<file path="config.mk">
export PLATFORM = asap7
export DESIGN_NAME = write_back_queue
export DESIGN_NICKNAME = d
export VERILOG_FILES = /design/src/rtl/write_back_queue.sv
export SDC_FILE = /design/constraint.sdc
export NUM_CORES = 1
export LEC_CHECK = 0
export BUFFER_PORTS_ARGS = -buffer_cell BUFx2_ASAP7_75t_R
export CAP_MARGIN = 5
export CORE_UTILIZATION = 62
export CORNER = WC
export CTS_BUF_LIST = BUFx8_ASAP7_75t_R
export DETAILED_ROUTE_END_ITERATION = 8
export GPL_TIMING_DRIVEN = 0
export PLACE_DENSITY = 0.86
export SLEW_MARGIN = 20
export SYNTH_ARGS = -nofsm -noshare
export SYNTH_HDL_FRONTEND = slang
export SYNTH_SLANG_ARGS = --single-unit
export TNS_END_PERCENT = 100
</file>
<file path="constraint.sdc">
# times in ps, capacitances in fF
create_clock -name CLK -period 480 [get_ports CLK]
set_clock_uncertainty 5 [all_clocks]
set_input_delay 24 -clock CLK [delete_from_list [all_inputs] [get_ports CLK]]
set_output_delay 24 -clock CLK [all_outputs]
set_load 1 [all_outputs]
</file>
<file path="src/rtl/write_back_queue.sv">
// Write-back queue: buffers register write-back requests and drains one per clock
// into the register file write port. Optional decode bypass lookup under WBQ_BYPASS_EN.
module write_back_queue #(
  parameter int unsigned DEPTH  = 4,
  parameter int unsigned DATA_W = 32,
  parameter int unsigned ADDR_W = 5
) (
  input  logic                         CLK,
  input  logic                         reset,
  input  logic                         inValid,
  output logic                         inReady,
  input  logic [ADDR_W-1:0]            inReg,
  input  logic [DATA_W-1:0]            inData,
  input  logic                         holdWrite,
  output logic [ADDR_W-1:0]            writeReg,
  output logic                         writeEn,
  output logic [DATA_W-1:0]            writeData,
`ifdef WBQ_BYPASS_EN
  input  logic [ADDR_W-1:0]            lookupReg1,
  input  logic [ADDR_W-1:0]            lookupReg2,
  output logic                         hit1,
  output logic                         hit2,
  output logic [DATA_W-1:0]            hitData1,
  output logic [DATA_W-1:0]            hitData2,
`endif
  output logic [$clog2(DEPTH+1)-1:0]   count
);

  localparam int unsigned PTR_W = $clog2(DEPTH);
  localparam int unsigned CNT_W = $clog2(DEPTH + 1);

  logic [ADDR_W-1:0] qReg  [DEPTH];
  logic [DATA_W-1:0] qData [DEPTH];
  logic [PTR_W-1:0]  head;
  logic [PTR_W-1:0]  tail;
  logic              push;
  logic              store;
  logic              pop;

  assign inReady = count < CNT_W'(DEPTH);
  assign push    = inValid && inReady;
  // Writes to register 0 complete the handshake but are dropped.
  assign store   = push && (inReg != '0);
  assign pop     = (count != '0) && !holdWrite;

  // Entry storage needs no reset: validity is tracked by head/count.
  always_ff @(posedge CLK) begin
    if (store) begin
      qReg[tail]  <= inReg;
      qData[tail] <= inData;
    end
  end

  always_ff @(posedge CLK or negedge reset) begin
    if (!reset) begin
      head      <= '0;
      tail      <= '0;
      count     <= '0;
      writeEn   <= 1'b0;
      writeReg  <= '0;
      writeData <= '0;
    end else begin
      writeEn <= pop;
      if (store) begin
        tail <= tail + PTR_W'(1);
      end
      if (pop) begin
        head      <= head + PTR_W'(1);
        writeReg  <= qReg[head];
        writeData <= qData[head];
      end
      if (store && !pop) begin
        count <= count + CNT_W'(1);
      end else if (pop && !store) begin
        count <= count - CNT_W'(1);
      end
    end
  end

`ifdef WBQ_BYPASS_EN
  // Youngest match wins: scan output register first, then head to newest entry.
  function automatic logic [DATA_W:0] lookup(input logic [ADDR_W-1:0] r);
    logic [DATA_W:0]  res;
    logic [PTR_W-1:0] idx;
    res = '0;
    if (r != '0) begin
      if (writeEn && (writeReg == r)) begin
        res = {1'b1, writeData};
      end
      for (int i = 0; i < int'(DEPTH); i++) begin
        idx = head + PTR_W'(i);
        if ((CNT_W'(i) < count) && (qReg[idx] == r)) begin
          res = {1'b1, qData[idx]};
        end
      end
    end
    return res;
  endfunction

  always_comb begin
    {hit1, hitData1} = lookup(lookupReg1);
    {hit2, hitData2} = lookup(lookupReg2);
  end
`endif

endmodule

</file>
After elaboration in Yosys (flattened, before gate mapping)
Memories as Yosys holds them, arrays and structs flattened. A register that Yosys moved wholly into a read port is not among the register bits. Index checks and enable logic that the tools add are counted.

Flip-flop bits (word level): 8. Bits in latches: 0. Memory bits (writable): 148. ROM bits: 0. Bits of input ports: 41. Output and inout port bits: 42. Memories kept: 2.

$add $sub $neg: 4. Multiply operators: 0. Div/mod/pow operators: 0. Order comparisons: 1. Equality and inequality tests: 0. Shifts and indexed selects: 0. Mux-type cells: 4. Bitwise operators: 0. Reductions and logical operators: 13.

Memories: qData (depth 4, bits a word 32, rd ports 1, clocked after memory_dff 1, write ports 1, line 33) `logic [DATA_W-1:0] qData [DEPTH];`; qReg (depth 4, bits a word 5, rd ports 1, clocked after memory_dff 1, write ports 1, line 32) `logic [ADDR_W-1:0] qReg [DEPTH];`.

Operator list (number): $mux 3 (2); $logic_and 1x1->1 (5); $logic_not 1->1 (5); $reduce_bool 5->1 (1); $add 2x1->2 const B (2); $add 3x1->3 const B (1); $lt 3x3->1 const B (1); $reduce_bool 3->1 (1); $sub 3x1->3 const B (1); $mux 1 (2); $reduce_bool 2->1 (1).

Longest topological paths before layout
Gate-level depths: netlist of the first run.

Depth after elaboration: 7. Gate-level depth with buffers: 8. Depth with buffers taken out: 7.

Worst setup path before layout of the first run
OpenSTA, ideal clock, no wires.

Path type: register -> register. Start point: reg count[2]. End point: reg count[2]. Setup time: 39.3 ps. Arrival time: 366.5 ps. Required time: 435.7 ps. Setup slack: 69.2 ps. Stages on the path, launching flop included: 8. Buffers on the path: 0. Cell sequence: DFFASRHQNx1 -> AO31x2 -> NAND3x1 -> FAx1 -> INVx1 -> OR3x1 -> OA21x2 -> OAI21x1.

Cells in the longest elaborated chain, start to end: 6. Elaborated cells between the ends (all ways): 14. Classes of those cells: add/sub: 2; order compare: 1; mux: 2; reduce/logical: 9.

Ends and longest elaborated chain: start, declared (line 26) `output logic [$clog2(DEPTH+1)-1:0] count`; start signal, assigned (line 73) `count <= count + CNT_W'(1);`; start signal, assigned (line 75) `count <= count - CNT_W'(1);`; $lt 3x3->1 (line 40) `assign inReady = count < CNT_W'(DEPTH);`; $logic_and 1x1->1 (line 41) `assign push = inValid && inReady;`; $logic_and 1x1->1 (line 43) `assign store = push && (inReg != '0);`; $logic_not 1->1 (line 74) `end else if (pop && !store) begin`; $logic_and 1x1->1 (line 74); $reduce_bool 2->1 (no source line).

Several ways; a longest one is shown, not always the timed one. The select of a mux whose other input is x is not followed. A chain may end at the register's enable or synchronous reset.

Worst setup path in the final report of the first run
Start point: reg count[0]. End point: reg count[2].

Same word-level chain as after synthesis.

==> results.sh, run 1 <==
export IMPL_status="finished, final reports clean"
export IMPL_row_count=52
export IMPL_cts_repair_resized=0
export IMPL_cts_inserted_buffers=17
export IMPL_cp_end_kind="register"
export IMPL_dp_cells=1155
export IMPL_gp_congestion=0.564
export IMPL_yosys_area_share_simple=0.189
export IMPL_drive_gt1_frac=0.429
export IMPL_die_area_um2=267
export IMPL_tightestPinTransition_ps=109
export IMPL_wl_per_cell_um=2.08
export IMPL_synth_top_area_cell="DFFHQNx1"
export IMPL_vias_per_cell=6.97
export IMPL_first_global_vias=8204
export IMPL_area_growth_pct=16.9
export IMPL_start_util=0.636
export IMPL_htreeDepth=4
export IMPL_ant_nets=0
export IMPL_cts_setup_buffers=0
export IMPL_synthTopCellsByCount="NOR2x1 (149), DFFHQNx1 (148), INVx1 (121), AO21x2 (120), NAND2x1 (75)"
export IMPL_fill_cells=1005
export IMPL_drc=0
export IMPL_worstPathArrival_ps=493
export IMPL_total_power_uw=2040
export IMPL_num_vias=8826
export IMPL_critPathLaunchType="register"
export IMPL_grt_pass1_wl_um=4110
export IMPL_cts_hold_buf=79
export IMPL_dp_slack_ps=44.9
export IMPL_async_flop_share=0.233
export IMPL_ys_dominant_reg_cell="DFFHQNx1"
export IMPL_slew_headroom=0.660
export IMPL_ys_types=26
export IMPL_synth_seq_cells=193
export IMPL_grt_total_usage=0.123
export IMPL_synth_area_per_cell_um2=0.138
export IMPL_finalHoldViolCount=0
export IMPL_synth_comb_area_leader="compound AO/OA/AOI/OAI gates"
export IMPL_fin_cells=1266
export IMPL_leakage_uw=1.72
export IMPL_die_h_um=16.3
export IMPL_power_density_nw_per_um2=13700
export IMPL_core_um2=200
export IMPL_ys_seq_area_frac=0.473
export IMPL_io_pins=83
export IMPL_synth_fa_ha_area_frac=0.00160
export IMPL_cp_required_ps=535
export IMPL_die_width_um=16.3
export IMPL_final_setup_viol_count=0
export IMPL_finalSetupTns_ps=0
export IMPL_antenna_cells=0
export IMPL_ir_drop_uv=4420
export IMPL_fin_crit_sh=0.913
export IMPL_path_clk_slew_ps=27
export IMPL_cts_tree="built"
export IMPL_drt_pass1_iter_count=4
export IMPL_timing_worst_setup_path_type="register to register"
export IMPL_ys_top_cells_by_area="DFFHQNx1 (34%), DFFASRHQNx1 (13%), NOR2x1 (10%)"
export IMPL_synth_most_common_cell="NOR2x1"
export IMPL_drv_slew=0
export IMPL_synthXorXnorAreaFrac=0.00642
export IMPL_synthCells=923
export IMPL_synth_area_um2=127
export IMPL_dpl_hpwl_um=1750
export IMPL_fmax_mhz=2280
export IMPL_dr_first_iter_drc_count=170
export IMPL_clk_path_buf_depth=2
export IMPL_drv_cap=0
export IMPL_insertion_delay_ps=93
export IMPL_fin_ws_ps=41.8
export IMPL_synth_top_area_frac=0.339
export IMPL_grt_setup_unrepaired="no"
export IMPL_cts_sinks=193
export IMPL_hold_path_class="primary input to register"
export IMPL_grt_remaining_overflow=0
export IMPL_root_buffer="BUFx8"
export IMPL_grt_max_degree=23
export IMPL_drt_wl_total_um=2640
export IMPL_period_needed_ps=438
export IMPL_synth_compound_area_share=0.219
export IMPL_crit_fanout=7
export IMPL_io_buffers=82
export IMPL_nets=1191
export IMPL_yosysWarningCount=1
-- registers in the layout, summed over array words and instances (netlist names) --
register and flops:
qData 128, writeData 32, qReg 20, writeReg 5, count 3, head 2
tail 2, writeEn 1
-- metrics by stage --
step                utilization  hold slack [ps]  area [µm²]
global placement          0.690             64.1         138
global route              0.743             6.35         149
detailed placement        0.693             18.8         139
finish                    0.743             7.49         149
CTS                       0.743             6.44         149
floorplan                     -            -9.25         129
-- kinds of logic after synthesis --
group	count (synthesis)
AO/OA/AOI/OAI	265
XOR/XNOR	5
adder cells (fa/ha/maj)	1
buffers and inverters	186
flip-flops	193
other	1
AND/OR/NAND/NOR	272
-- final timing paths --
check	start	slack (ps)	endpoint	depth (start not counted)
max	count[0]	42	count[2]	7
min	holdWrite	7	count[2]	5
max reg2reg	count[0]	42	count[2]	7
min reg2reg	count[0]	95	count[0]	1
max in group asynchronous	reset	368	writeEn	6
min in group asynchronous	reset	13	writeData[23]	5
-- power by group --
part	internal, µW	switching (µW)
Sequential	728	131
Clock	112	128
Combinational	544	398
Total	1380	656
-- area by class of cell --
type,count,area [µm²],area share
plain buffers,65,8.79,0.0591
multi-input cells,543,52.9,0.356
well taps,104,3.03,0.0204
tie cells,45,1.97,0.0132
inverters,121,5.29,0.0356
repair buffers,163,12.3,0.0826
clock inverters,13,0.889,0.00598
clock buffers,19,3.32,0.0224
flip-flops and latches,193,60.2,0.405
-- metal layers --
| layer | GRT usage | wire length (µm) | up-vias |
|---|---|---|---|
| M7 | 0 | 0 | - |
| M1 | - | - | 3388 |
| M5 | 0.0240 | 53 | 0 |
| M2 | 0.279 | 940 | 4765 |
| M3 | 0.259 | 1320 | 611 |
| M6 | 0 | 0 | 0 |
| M4 | 0.0357 | 320 | 62 |
-- cells in the final DEF, fill, tap and decap left out, types with 2 or more instances in the layout --
| master | synthesis | routed |
|---|---|---|
| AND3x1 | 2 | 2 |
| OAI21x1 | 2 | 2 |
| AND2x2 | 2 | 2 |
| INVx5 | 0 | 2 |
| OR3x1 | 38 | 38 |
| DFFASRHQNx1 | 45 | 45 |
| BUFx3 | 10 | 11 |
| INVx2 | 0 | 2 |
| OA211x2 | 74 | 74 |
| DFFHQNx1 | 148 | 148 |
| INVx4 | 0 | 2 |
| XNOR2x2 | 4 | 4 |
| BUFx6f | 12 | 12 |
| NAND2x1 | 75 | 75 |
| AO21x1 | 29 | 29 |
| BUFx12f | 16 | 18 |
| INVx3 | 0 | 3 |
| BUFx2 | 27 | 187 |
| NOR2x1 | 149 | 149 |
| AND4x2 | 4 | 4 |
| OA21x2 | 38 | 38 |
| BUFx8 | 0 | 19 |
| INVx1 | 121 | 125 |
| TIEHIx1 | 1 | 45 |
| AO21x2 | 120 | 120 |
-- critical path, cell delays in order (launching register included) --
cell         delay [ps]
DFFASRHQNx1         109
AO31x2               63
NAND3x1              40
FAx1                 56
INVx1                33
OR3x1                48
OA21x2               39
OAI21x1              12
Note: power is estimated with default switching activity, not from simulation.
==> run 2: changes to the inputs <==
--- a/config.mk
+++ b/config.mk
@@ -13,6 +13,7 @@
 export DETAILED_ROUTE_END_ITERATION = 8
 export GPL_TIMING_DRIVEN = 0
 export PLACE_DENSITY = 0.86
+export REMOVE_ABC_BUFFERS = 1
 export SLEW_MARGIN = 20
 export SYNTH_ARGS = -nofsm -noshare
 export SYNTH_HDL_FRONTEND = slang
==> results.sh, run 2 (synthesis gave the netlist of run 1 again) <==
export IMPL_status="finished, final reports clean"
export IMPL_num_vias=8289
export IMPL_final_common_cell="BUFx2"
export IMPL_fmax_mhz=2150
export IMPL_top_register="qData"
export IMPL_p_seq_frac=0.420
export IMPL_timing_worst_setup_path_type="register to register"
export IMPL_fin_cells=1262
export IMPL_drive_gt1_frac=0.433
export IMPL_io_pins=83
export IMPL_htreeDepth=4
export IMPL_dp_cells=1140
export IMPL_die_h_um=16.3
export IMPL_dpl_hpwl_um=1520
export IMPL_dr_first_iter_drc_count=193
export IMPL_crit_top_cell="BUFx3"
export IMPL_p_clk_frac=0.125
export IMPL_insertion_delay_ps=93
export IMPL_die_area_um2=267
export IMPL_cts_inserted_buffers=17
export IMPL_grt_pass1_wl_um=3580
export IMPL_mostFrequentLayoutCells="BUFx2 (171), NOR2x1 (149), DFFHQNx1 (148)"
export IMPL_cts_tree="built"
export IMPL_grt_use_m2=0.239
export IMPL_path_clk_slew_ps=28
export IMPL_fin_crit_sh=0.968
export IMPL_largestRegisters="qData x128, writeData x32, qReg x20"
export IMPL_comb_power_share=0.455
export IMPL_drv_cap=0
export IMPL_grt_max_degree=26
export IMPL_area_growth_pct=17.2
export IMPL_r2r_start="head[1]"
export IMPL_grt_remaining_overflow=0
export IMPL_largest_register_ffs=128
export IMPL_max_stage_delay_ps=117
export IMPL_hold_depth=5
export IMPL_internal_power_uw=1420
export IMPL_wl_per_cell_um=1.73
export IMPL_p_sw_uw=633
export IMPL_nets=1187
export IMPL_first_global_vias=7727
export IMPL_final_setup_viol_count=0
export IMPL_tightestPinTransition_ps=135
export IMPL_drt_pass1_iter_count=4
export IMPL_hold_path_class="primary input to register"
export IMPL_grt_total_usage=0.103
export IMPL_finalHoldViolCount=0
export IMPL_drt_wl_total_um=2180
export IMPL_cp_end_kind="register"
export IMPL_vias_per_cell=6.57
export IMPL_cp_required_ps=537
export IMPL_gp_congestion=0.534
export IMPL_swShare=0.308
export IMPL_slowest_stage="DFFASRHQNx1"
export IMPL_worstPathArrival_ps=521
export IMPL_fill_cells=994
export IMPL_core_um2=200
export IMPL_ant_nets=0
export IMPL_root_buffer="BUFx8"
export IMPL_post_route_util=0.745
export IMPL_cp_cell_sequence="BUFx3 -> BUFx3 -> BUFx3 -> BUFx4f -> BUFx6f -> NAND2x1 -> OA211x2 -> OR3x1 -> OA21x2"
export IMPL_critPathLaunchType="register"
export IMPL_drv_slew=0
export IMPL_grt_busiest_layer="M2"
export IMPL_die_width_um=16.3
export IMPL_period_needed_ps=465
export IMPL_start_util=0.636
export IMPL_r2r_slack_ps=15
export IMPL_drc=0
export IMPL_antenna_cells=0
export IMPL_row_count=52
export IMPL_ir_drop_uv=4060
export IMPL_power_density_nw_per_um2=13700
export IMPL_timing_rr_end="writeData[16]"
export IMPL_io_buffers=82
export IMPL_worstHoldStart="holdWrite"
export IMPL_use_m4=0.0302
export IMPL_slew_headroom=0.579
export IMPL_m3_usage=0.208
export IMPL_cts_sinks=193
export IMPL_crit_fanout=9
export IMPL_r2r_worst_path_cells=9
export IMPL_clk_path_buf_depth=2
export IMPL_hold_end="count[2]"
export IMPL_leakage_uw=1.68
-- run 2: worst max-delay path: cells and delay by family (launching register included) --
| kind | cells | cell delay (ps) |
|---|---|---|
| AND/OR/NAND/NOR | 2 | 43 |
| AO/OA/AOI/OAI | 2 | 71 |
| flip-flops | 1 | 117 |
| buffers and inverters | 5 | 196 |
-- run 2: timing repair --
action                                 4_1_cts  5_1_grt
setup endpoints to repair                   23       19
setup buffers                                4        5
gates resized for setup                      0        2
hold buffers                                81        0
endpoints found under the hold margin      194        0
pin swaps                                    0        1
gates cloned                                 0        0
-- run 2: layout make-up --
type | count | area, µm² | share of cell area
flip-flops and latches | 193 | 60.2 | 0.404
multi-input cells | 543 | 52.9 | 0.355
repair buffers | 224 | 20.9 | 0.140
inverters | 121 | 5.34 | 0.0358
clock buffers | 21 | 3.67 | 0.0246
well taps | 104 | 3.03 | 0.0203
tie cells | 45 | 1.97 | 0.0132
clock inverters | 11 | 1.17 | 0.00782
-- run 2: layer usage --
metal  vias to the layer above  wire length [µm]
M1                        3380                 -
M2                        4418               839
M3                         434              1060
M4                          57               220
M5                           0                57
M6                           0                 0
M7                           -                 0
-- run 2: power by group through the flow --
stage	clock network, µW	logic [µW]	registers, µW
2_1_floorplan	0	690	898
3_3_place_gp	0	754	902
3_5_place_dp	0	914	875
4_1_cts	259	931	862
5_1_grt	269	984	873
6_report	257	934	861
-- run 2: worst max-delay path by stage --
stage | cells after the start | endpoint | from | slack, ps
global placement | 4 | writeData[15] | head[1] | -818
floorplan | 4 | writeData[31] | head[1] | -526
finish | 9 | writeData[16] | head[1] | 15
global route | 9 | writeData[7] | head[1] | -1
CTS | 9 | writeData[21] | head[1] | 1
detailed placement | 9 | writeData[21] | head[1] | -18
-- run 2: metrics by stage --
| step | TNS (ps) | worst slack, ps | power (µW) | instance area (µm²) | hold WS [ps] |
|---|---|---|---|---|---|
| 2_1_floorplan | -20746 | -526 | 1590 | 120 | -9.25 |
| 3_3_place_gp | -41254 | -818 | 1660 | 129 | 64.4 |
| 3_5_place_dp | -142 | -17.5 | 1790 | 138 | 17.1 |
| 4_1_cts | 0 | 1.47 | 2050 | 149 | 7.32 |
| 5_1_grt | -2.91 | -1.21 | 2130 | 149 | 5.58 |
| 6_report | 0 | 15.3 | 2050 | 149 | 10.1 |
==> run 3: changes to the inputs <==
--- a/config.mk
+++ b/config.mk
@@ -12,7 +12,8 @@
 export CTS_BUF_LIST = BUFx8_ASAP7_75t_R
 export DETAILED_ROUTE_END_ITERATION = 8
 export GPL_TIMING_DRIVEN = 0
-export PLACE_DENSITY = 0.86
+export MAX_ROUTING_LAYER = M5
+export PLACE_DENSITY = 0.93
 export REMOVE_ABC_BUFFERS = 1
 export SLEW_MARGIN = 20
 export SYNTH_ARGS = -nofsm -noshare
==> results.sh, run 3 (synthesis gave the netlist of run 1 again) <==
export IMPL_status="finished, final reports clean"
export IMPL_cp_top_family="buffers and inverters"
export IMPL_start_util=0.636
export IMPL_die_h_um=16.3
export IMPL_p_sw_uw=640
export IMPL_max_stage_delay_ps=101
export IMPL_comb_power_share=0.457
export IMPL_final_common_cell="BUFx2"
export IMPL_fmax_mhz=2180
export IMPL_num_vias=8410
export IMPL_p_seq_frac=0.421
export IMPL_drv_slew=0
export IMPL_nets=1180
export IMPL_grt_setup_unrepaired="no"
export IMPL_drv_cap=0
export IMPL_cts_inserted_buffers=17
export IMPL_cp_cell_sequence="BUFx6f -> BUFx2 -> BUFx4f -> BUFx4f -> BUFx4f -> NAND2x1 -> OA211x2 -> OR3x1 -> OA21x2"
export IMPL_top_register="qData"
export IMPL_clk_path_buf_depth=2
export IMPL_drt_wl_total_um=2240
export IMPL_period_needed_ps=459
export IMPL_cts_tree="built"
export IMPL_vias_per_cell=6.70
export IMPL_dp_cells=1139
export IMPL_row_count=52
export IMPL_first_global_vias=8037
export IMPL_fin_crit_sh=0.956
export IMPL_final_setup_viol_count=0
export IMPL_fill_cells=956
export IMPL_dr_first_iter_drc_count=176
export IMPL_slowest_stage="DFFASRHQNx1"
export IMPL_io_pins=83
export IMPL_grt_remaining_overflow=0
export IMPL_cp_required_ps=538
export IMPL_root_buffer="BUFx8"
export IMPL_power_density_nw_per_um2=13800
export IMPL_grt_pass1_wl_um=3630
export IMPL_grt_max_degree=26
export IMPL_io_buffers=82
export IMPL_drive_gt1_frac=0.427
export IMPL_multi_input_area_um2=52.9
export IMPL_mostFrequentLayoutCells="BUFx2 (165), NOR2x1 (149), DFFHQNx1 (148)"
export IMPL_dpl_hpwl_um=1580
export IMPL_crit_top_cell="BUFx4f"
export IMPL_die_width_um=16.3
export IMPL_insertion_delay_ps=92
export IMPL_tightestPinTransition_ps=146
export IMPL_die_area_um2=267
export IMPL_worstPathArrival_ps=517
export IMPL_ant_nets=0
export IMPL_htreeDepth=4
export IMPL_slew_headroom=0.545
export IMPL_drt_pass1_iter_count=3
export IMPL_area_growth_pct=16.4
export IMPL_fin_cells=1255
export IMPL_gp_congestion=0.568
export IMPL_seqCellArea_um2=60.2
export IMPL_cp_num_buf_inv=5
export IMPL_swShare=0.314
export IMPL_internal_power_uw=1400
export IMPL_wl_per_cell_um=1.78
export IMPL_finalHoldViolCount=0
export IMPL_grt_total_usage=0.136
export IMPL_cts_sinks=193
export IMPL_path_clk_slew_ps=27
export IMPL_leakage_uw=1.66
export IMPL_hold_path_class="primary input to register"
export IMPL_critPathLaunchType="register"
export IMPL_antenna_cells=0
export IMPL_crit_fanout=10
export IMPL_ir_drop_uv=4640
export IMPL_cp_end_kind="register"
export IMPL_p_clk_frac=0.122
export IMPL_post_route_util=0.740
export IMPL_drc=0
export IMPL_timing_worst_setup_path_type="register to register"
export IMPL_largestRegisters="qData x128, writeData x32, qReg x20"
export IMPL_core_um2=200
export IMPL_largest_register_ffs=128
run 3: area by class of cell:
type,count,share of cell area
clock buffers,19,0.0224
repair buffers,217,0.137
well taps,104,0.0205
flip-flops and latches,193,0.406
multi-input cells,543,0.357
clock inverters,13,0.00748
inverters,121,0.0359
tie cells,45,0.0133
run 3: repair_timing:
item	CTS	global route
setup buffers	4	0
pin swaps	1	0
gates resized for setup	0	0
hold buffers	81	0
hold endpoints to repair	194	0
endpoints found under the setup margin	13	3
run 3: final timing paths:
kind	startpoint	cells after the start	slack, ps	endpoint
setup / recovery	head[1]	9	21	writeData[20]
hold / removal	holdWrite	5	9	count[2]
setup reg to reg	head[1]	9	21	writeData[20]
hold reg to reg	count[0]	1	90	count[0]
max in group asynchronous	reset	6	377	writeData[24]
min in group asynchronous	reset	5	11	writeData[28]
run 3: worst register-to-register path, stage by stage, from the launching register on:
cell and delay, ps:
DFFASRHQNx1 101, BUFx6f 37, BUFx2 41, BUFx4f 43, BUFx4f 41, BUFx4f 40, NAND2x1 23, OA211x2 40
OR3x1 28, OA21x2 33
run 3: power groups by stage:
stage | registers [µW] | logic, µW | clock network [µW]
2_1_floorplan | 898 | 690 | 0
3_3_place_gp | 902 | 752 | 0
3_5_place_dp | 875 | 915 | 0
4_1_cts | 860 | 934 | 250
5_1_grt | 871 | 979 | 260
6_report | 860 | 932 | 249
run 3: per-stage QoR:
step	total power, µW	setup TNS [ps]	setup WS, ps	cell area [µm²]	hold WS, ps
finish	2040	0	20.9	148	9.31
global placement	1650	-40360	-809	129	63.9
floorplan	1590	-20746	-526	120	-9.25
global route	2110	0	11.6	148	8.87
detailed placement	1790	-230	-43.9	138	16.9
CTS	2040	0	4.73	148	6.60
run 3: layer usage:
metal	global-route usage	vias to the layer above	wire length, µm
M2	0.247	4520	864
M1	-	3366	-
M6	-	0	0
M3	0.211	465	1100
M7	-	-	0
M4	0.0245	59	219
M5	0.0258	0	52
